[src/rtl/pe_mac_lane_if.sv]
// Bus bundle for pe_mac_lane: configuration, data/weight streams, systolic
// forwarding and the ready/valid result port.
interface pe_mac_lane_if #(
  parameter int DW    = 8,
  parameter int WW    = 8,
  parameter int LANES = 4,
  parameter int OUT_W = 16,
  parameter int CNT_W = 8
);
  logic [CNT_W-1:0]       cfg_acc_len;
  logic [4:0]             cfg_shift;
  logic                   cfg_relu;
  logic                   data_valid;
  logic [DW-1:0]          data;
  logic                   weight_valid;
  logic [LANES*WW-1:0]    weight;
  logic                   weight_swap;
  logic [DW-1:0]          data_out;
  logic                   data_out_valid;
  logic [LANES*OUT_W-1:0] sum_out;
  logic                   sum_valid;
  logic                   out_ready;
  logic                   swap_pending;
  logic                   ovf_sticky;

  modport master (
    output cfg_acc_len, cfg_shift, cfg_relu, data_valid, data,
           weight_valid, weight, weight_swap, out_ready,
    input  data_out, data_out_valid, sum_out, sum_valid,
           swap_pending, ovf_sticky
  );

  modport slave (
    input  cfg_acc_len, cfg_shift, cfg_relu, data_valid, data,
           weight_valid, weight, weight_swap, out_ready,
    output data_out, data_out_valid, sum_out, sum_valid,
           swap_pending, ovf_sticky
  );
endinterface

[src/rtl/pe_mac_lane.sv]
// Multi-lane MAC processing element: one broadcast data stream, LANES signed
// weights, windowed accumulation with round/shift/ReLU/saturate post-processing.
module pe_mac_lane #(
  parameter int DW    = 8,
  parameter int WW    = 8,
  parameter int LANES = 4,
  parameter int ACC_W = 24,
  parameter int OUT_W = 16,
  parameter int CNT_W = 8
) (
  input logic          clk,
  input logic          rst_n,
  pe_mac_lane_if.slave bus
);

  // Post-processing width: wide enough for the accumulator plus the largest
  // rounding constant (2^30) without wrapping.
  localparam int RW = ((ACC_W > 31) ? ACC_W : 31) + 2;
  localparam logic signed [RW-1:0] SAT_MAX = {{(RW-OUT_W+1){1'b0}}, {(OUT_W-1){1'b1}}};
  localparam logic signed [RW-1:0] SAT_MIN = {{(RW-OUT_W+1){1'b1}}, {(OUT_W-1){1'b0}}};

  logic signed [DW-1:0]    data_reg;
  logic                    dv_reg;
  logic signed [WW-1:0]    shadow [LANES];
  logic signed [WW-1:0]    active [LANES];
  logic signed [ACC_W-1:0] acc    [LANES];
  logic [CNT_W-1:0]        cnt;
  logic [LANES*OUT_W-1:0]  sum_reg;
  logic                    sum_valid_r;
  logic                    swap_pending_r;
  logic                    ovf_r;

  logic [CNT_W-1:0]        len_eff;
  logic [CNT_W:0]          cnt_inc;
  logic                    is_final;
  logic                    swap_req;
  logic                    swap_ok;
  logic signed [ACC_W-1:0] result [LANES];
  logic [LANES*OUT_W-1:0]  sat_packed;

  function automatic logic [OUT_W-1:0] post_process(
    input logic signed [ACC_W-1:0] r,
    input logic [4:0]              sh,
    input logic                    relu
  );
    logic signed [RW-1:0] rnd;
    logic signed [RW-1:0] shifted;
    rnd     = (sh == 5'd0) ? '0 : (RW'(1) <<< (sh - 5'd1));
    shifted = (RW'(r) + rnd) >>> sh;
    if (relu && shifted[RW-1]) shifted = '0;
    if (shifted > SAT_MAX)      return SAT_MAX[OUT_W-1:0];
    else if (shifted < SAT_MIN) return SAT_MIN[OUT_W-1:0];
    return shifted[OUT_W-1:0];
  endfunction

  // Window control: a length of 0 behaves like 1.
  always_comb begin
    len_eff  = (bus.cfg_acc_len == '0) ? CNT_W'(1) : bus.cfg_acc_len;
    cnt_inc  = {1'b0, cnt} + (CNT_W+1)'(1);
    is_final = dv_reg && (cnt_inc >= {1'b0, len_eff});
    swap_req = bus.weight_swap || swap_pending_r;
    swap_ok  = ((cnt == '0) && !dv_reg) || is_final;
  end

  // NOTE: every variable assigned in always_comb gets a value on all paths
  // (defaults first) so no latch is inferred.
  always_comb begin
    sat_packed = '0;
    for (int i = 0; i < LANES; i++) begin
      result[i] = acc[i] + ACC_W'(data_reg) * ACC_W'(active[i]);
      sat_packed[i*OUT_W +: OUT_W] = post_process(result[i], bus.cfg_shift, bus.cfg_relu);
    end
  end

  // NOTE: sequential state uses non-blocking assignments so every register
  // samples pre-edge values, e.g. active takes the old shadow on a load+swap.
  always_ff @(posedge clk or negedge rst_n) begin
    if (!rst_n) begin
      data_reg <= '0;
      dv_reg   <= 1'b0;
    end else begin
      data_reg <= bus.data;
      dv_reg   <= bus.data_valid;
    end
  end

  // NOTE: the weight banks and accumulators are small register arrays, not
  // RAM, so they are cleared by reset like any other flop.
  always_ff @(posedge clk or negedge rst_n) begin
    if (!rst_n) begin
      for (int i = 0; i < LANES; i++) begin
        shadow[i] <= '0;
        active[i] <= '0;
        acc[i]    <= '0;
      end
      cnt            <= '0;
      swap_pending_r <= 1'b0;
    end else begin
      for (int i = 0; i < LANES; i++) begin
        if (bus.weight_valid) shadow[i] <= bus.weight[i*WW +: WW];
        if (swap_req && swap_ok) active[i] <= shadow[i];
        if (dv_reg) acc[i] <= is_final ? '0 : result[i];
      end
      if (dv_reg) cnt <= is_final ? '0 : cnt_inc[CNT_W-1:0];
      if (swap_req) swap_pending_r <= !swap_ok;
    end
  end

  // Result register: a new result always wins; overwriting an unconsumed one
  // is flagged sticky.
  always_ff @(posedge clk or negedge rst_n) begin
    if (!rst_n) begin
      sum_reg     <= '0;
      sum_valid_r <= 1'b0;
      ovf_r       <= 1'b0;
    end else if (is_final) begin
      sum_reg     <= sat_packed;
      sum_valid_r <= 1'b1;
      if (sum_valid_r && !bus.out_ready) ovf_r <= 1'b1;
    end else if (sum_valid_r && bus.out_ready) begin
      sum_valid_r <= 1'b0;
    end
  end

  assign bus.data_out       = data_reg;
  assign bus.data_out_valid = dv_reg;
  assign bus.sum_out        = sum_reg;
  assign bus.sum_valid      = sum_valid_r;
  assign bus.swap_pending   = swap_pending_r;
  assign bus.ovf_sticky     = ovf_r;

endmodule
[src/flat_wrapper.sv]
// flat-port wrapper written by rule: the top's interface ports become plain ports
module pe_mac_lane_flat 
#(
  parameter int DW    = 8,
  parameter int WW    = 8,
  parameter int LANES = 4,
  parameter int ACC_W = 24,
  parameter int OUT_W = 16,
  parameter int CNT_W = 8
)
  (clk, rst_n, bus_cfg_acc_len, bus_cfg_shift, bus_cfg_relu, bus_data_valid, bus_data, bus_weight_valid, bus_weight, bus_weight_swap, bus_out_ready, bus_data_out, bus_data_out_valid, bus_sum_out, bus_sum_valid, bus_swap_pending, bus_ovf_sticky);
  pe_mac_lane_if #(.DW(DW), .WW(WW), .LANES(LANES), .OUT_W(OUT_W), .CNT_W(CNT_W)) bus_i ();
  input logic clk;
  input logic rst_n;
  input wire logic [$bits(bus_i.cfg_acc_len)-1:0] bus_cfg_acc_len;
  input wire logic [$bits(bus_i.cfg_shift)-1:0] bus_cfg_shift;
  input wire logic [$bits(bus_i.cfg_relu)-1:0] bus_cfg_relu;
  input wire logic [$bits(bus_i.data_valid)-1:0] bus_data_valid;
  input wire logic [$bits(bus_i.data)-1:0] bus_data;
  input wire logic [$bits(bus_i.weight_valid)-1:0] bus_weight_valid;
  input wire logic [$bits(bus_i.weight)-1:0] bus_weight;
  input wire logic [$bits(bus_i.weight_swap)-1:0] bus_weight_swap;
  input wire logic [$bits(bus_i.out_ready)-1:0] bus_out_ready;
  output wire logic [$bits(bus_i.data_out)-1:0] bus_data_out;
  output wire logic [$bits(bus_i.data_out_valid)-1:0] bus_data_out_valid;
  output wire logic [$bits(bus_i.sum_out)-1:0] bus_sum_out;
  output wire logic [$bits(bus_i.sum_valid)-1:0] bus_sum_valid;
  output wire logic [$bits(bus_i.swap_pending)-1:0] bus_swap_pending;
  output wire logic [$bits(bus_i.ovf_sticky)-1:0] bus_ovf_sticky;
  assign bus_i.cfg_acc_len = bus_cfg_acc_len;
  assign bus_i.cfg_shift = bus_cfg_shift;
  assign bus_i.cfg_relu = bus_cfg_relu;
  assign bus_i.data_valid = bus_data_valid;
  assign bus_i.data = bus_data;
  assign bus_i.weight_valid = bus_weight_valid;
  assign bus_i.weight = bus_weight;
  assign bus_i.weight_swap = bus_weight_swap;
  assign bus_i.out_ready = bus_out_ready;
  assign bus_data_out = bus_i.data_out;
  assign bus_data_out_valid = bus_i.data_out_valid;
  assign bus_sum_out = bus_i.sum_out;
  assign bus_sum_valid = bus_i.sum_valid;
  assign bus_swap_pending = bus_i.swap_pending;
  assign bus_ovf_sticky = bus_i.ovf_sticky;
  pe_mac_lane #(.DW(DW), .WW(WW), .LANES(LANES), .ACC_W(ACC_W), .OUT_W(OUT_W), .CNT_W(CNT_W)) u_core (.clk(clk), .rst_n(rst_n), .bus(bus_i));
endmodule
[config.mk]
export PLATFORM = asap7
export DESIGN_NAME = pe_mac_lane_flat
export DESIGN_NICKNAME = d
export VERILOG_FILES = /design/src/rtl/pe_mac_lane_if.sv /design/src/rtl/pe_mac_lane.sv /design/src/flat_wrapper.sv
export SDC_FILE = /design/constraint.sdc
export NUM_CORES = 2
export LEC_CHECK = 0
export ABC_AREA = 1
export ABC_CLOCK_PERIOD_IN_PS = 1800
export BUFFER_PORTS_ARGS = -buffer_cell BUFx2_ASAP7_75t_R
export CELL_PAD_IN_SITES_DETAIL_PLACEMENT = 0
export CELL_PAD_IN_SITES_GLOBAL_PLACEMENT = 1
export CORE_MARGIN = 2
export CORE_UTILIZATION = 51
export CORNER = TC
export CTS_BUF_LIST = BUFx8_ASAP7_75t_R
export DETAILED_ROUTE_END_ITERATION = 6
export PLACE_DENSITY_LB_ADDON = 0.1
export SLEW_MARGIN = 20
export SYNTH_ARGS = -nofsm -noshare
export SYNTH_HDL_FRONTEND = slang
export SYNTH_SLANG_ARGS = --single-unit
[constraint.sdc]
# times in ps, capacitances in fF
create_clock -name clk -period 1800 [get_ports clk]
set_clock_uncertainty 10 [all_clocks]
set_input_delay 360 -clock clk [delete_from_list [all_inputs] [get_ports clk]]
set_output_delay 360 -clock clk [all_outputs]
set_load 1 [all_outputs]
==> flow_summary_export.csv <==
group,metric,value,unit
outcome,status,"completed",
critical_path,crit_fanout,26,
grt,gr-usage-all-layers,11.9,%
critical_path,startpoint_type,"register",
placed_design,hpwl,13.5,mm
timing,maxSlewViolCount,0,
route,drt_first_iter_violations,886,
die,die_area,0.00161,mm^2
critical_path,cp.required,1858,ps
critical_path,r2r-end,"u_core.bus.sum_out[57]$_DFFE_PN0P_",
timing,timing.fmax,678,MHz
timing,maxSlewHeadroom,10.9,%
timing,rsz0062_at_grt,"no",
route,routed_wl,16.1,mm
grt,grt_pass1_vias,42890,
clock_network,post_cts_resized,0,
critical_path,crit_type,"reg2reg",
timing,hold_viol,0,
flow_run,drv_cap,0,
logic_synthesis,syn_avg_cell_area,0.112,um^2
min_path,hold_path.class,"reg2reg",
logic_synthesis,yosysUniqueCellTypes,52,
timing,setup_viol,0,
logic_synthesis,syn_area,666,um^2
final_layout,layout_commonest_cell,"INVx1",
die,dieWidth,40.1,um
final_layout,nets,6524,
route,num_vias,48615,
critical_path,cpMostUsedCell,"AOI21x1",
clock_network,cts_hold_buf,0,
die,dieHeight,40.1,um
route,final_antenna_net_count,0,
critical_path,worst-r2r-setup-slack,324,ps
min_path,hold_start,"u_core.acc[85]$_DFFE_PN0P_",
final_layout,insertedDiodeCount,0,
clock_network,numCtsBuffers,37,
critical_path,regToRegStartpoint,"u_core.bus.data_out[7]$_DFF_PN0_",
route,wl_m4,1.54,mm
clock_network,cts_setup_buffers,0,
final_layout,most-common-layout-cells,"976 x INVx1, 733 x NOR2x1, 669 x NAND2x1",
route,firstDrtPassIters,4,
clock_network,clkTransAtPathRegs,16,ps
timing,setup_tns,0,ps
die,io_pins,136,
timing,worstMarginPinSlew,285,ps
critical_path,arrival,1533,ps
placed_design,io_buffers,135,
critical_path,endpoint_kind,"register",
timing,period_share,82.0,%
critical_path,cp_slowest_cell,"FAx1",
route,wire_per_inst,2.47,um
clock_network,clock_sinks,244,
logic_synthesis,ys_ff_latch,244,
logic_synthesis,syn_inst,5964,
timing,period_needed,1476,ps
clock_network,cts.path.max_buffers,3,
grt,grt_max_degree,100,
die,start_util,51.4,%
die,coreArea,0.00130,mm^2
route,vias_per_cell,7.46,
critical_path,critPathMaxStageDelay,124,ps
route,m2_length,6.79,mm
clock_network,cts_tree,"built",
route,drc,0,
die,rows,133,
route,route.m3.wl,7.54,mm
final_layout,drive_gt1_share,18.9,%
logic_synthesis,async_flop_share,100,%
clock_network,htreeDepth,2,
min_path,holdPathStages,1,
min_path,min_to,"u_core.acc[85]$_DFFE_PN0P_",
logic_synthesis,yosys_warnings,1,
clock_network,clock_latency,92,ps
critical_path,rr_worst_depth,38,
clock_network,cts_root_buffer,"BUFx8",
placed_design,gp_congestion,0.622,
logic_synthesis,ys_seq_area_share,13.9,%
grt,grt_pass1_wl,24.7,mm
grt,grt-ovfl-total,0,
final_layout,area_growth,3.37,%
logic_synthesis,synth_ff_type,"DFFASRHQNx1",
Yosys cell counts, types with 5 or more instances:
library cell	instances	share of area [%]
AOI21x1	572	10
AO22x1	61	1.2
NAND2x1	669	8.8
NOR2x1	733	9.6
OR2x2	22	0.29
XNOR2x2	54	1.3
OA21x2	154	2.4
INVx1	981	6.4
OAI21x1	439	7.7
AO32x1	30	0.53
NOR3x1	35	0.84
AND3x1	76	1.0
AO21x1	422	5.5
OA211x2	29	0.51
OAI22x1	33	0.72
AND5x1	11	0.19
INVx2	24	0.21
XOR2x2	337	8.1
MAJx2	23	0.45
BUFx12f	5	0.20
AND4x1	10	0.15
NOR2x2	13	0.28
DFFASRHQNx1	244	14
BUFx5	5	0.088
BUFx4	5	0.077
NAND3x1	95	2.3
OR3x1	42	0.55
BUFx2	215	2.4
AND2x2	222	2.9
NAND2x2	34	0.74
BUFx6f	12	0.26
BUFx3	15	0.20
FAx1	305	9.3
worst max-delay path by stage:
stage	start	end	slack, ps
after CTS	u_core.bus.data_out[7]$_DFF_PN0_	u_core.bus.sum_out[49]$_DFFE_PN0P_	319
after floorplan	bus_cfg_shift[0]	u_core.bus.sum_out[53]$_DFFE_PN0P_	400
after global placement	bus_cfg_shift[2]	u_core.bus.sum_out[42]$_DFFE_PN0P_	330
final	u_core.bus.data_out[7]$_DFF_PN0_	u_core.bus.sum_out[57]$_DFFE_PN0P_	324
after detailed placement	bus_cfg_shift[2]	u_core.bus.sum_out[39]$_DFFE_PN0P_	316
after global routing	u_core.bus.data_out[7]$_DFF_PN0_	u_core.bus.sum_out[48]$_DFFE_PN0P_	257
layer usage:
layer  part of all wire, %  GRT usage [%]
M7                       0              0
M6                  0.0062              0
M5                     1.4           1.30
M4                     9.6           2.78
M3                      47           22.8
M2                      42           31.1
critical path: cells and delay by family, from the launching register on:
kind	cells	cell delay, ps
buffers and inverters	7	271
xor gates and xnor gates	2	77
adders and majority gates	2	235
and+or+nand+nor	12	358
DFF	1	69
AOI/OAI and AO/OA	15	395
sequential cells by signal, summed over array words and instances, names as in the netlist:
| signal | cells |
|---|---|
| u_core.bus.data_out_valid | 1 |
| u_core.active | 32 |
| u_core.bus.sum_out | 64 |
| u_core.acc | 96 |
| u_core.shadow | 32 |
| u_core.bus.swap_pending | 1 |
| u_core.bus.sum_valid | 1 |
| u_core.bus.data_out | 8 |
| u_core.cnt | 8 |
| u_core.bus.ovf_sticky | 1 |
through the flow:
stage,util (%),setup slack [ps],hold slack [ps],instance area [um^2],cells
after global routing,53.2,257,49.2,689,6517
after global placement,52.4,330,47.8,679,6450
after floorplan,-,400,45.9,677,6207
final,53.2,324,48.0,689,6517
after detailed placement,52.4,316,47.6,679,6450
after CTS,53.1,319,47.7,688,6514
area by class of cell:
class	count	area, um^2
fillers	7546	607
multi-input cells	4450	507
flip-flops and latches	244	92.5
inverters	1009	44.9
repair buffers	173	14.3
tie cells	244	10.7
well taps	333	9.71
clock buffers	44	7.70
clock inverters	20	1.49
cells by family (layout without fill, tap and decap cells):
family / Yosys count / after routing / share of synthesized area, %
simple gates: 1972 / 1972 / 27.9
compound gates: 1757 / 1757 / 29.0
buf+inv: 1269 / 1246 / 9.94
xor+xnor: 393 / 393 / 9.47
fa+ha+maj: 328 / 328 / 9.80
flops: 244 / 244 / 13.9
other cells: 1 / 244 / 0.00657
Power is not shown: default switching activity piles up to over one toggle a cycle in this logic, so the estimate is an artifact.
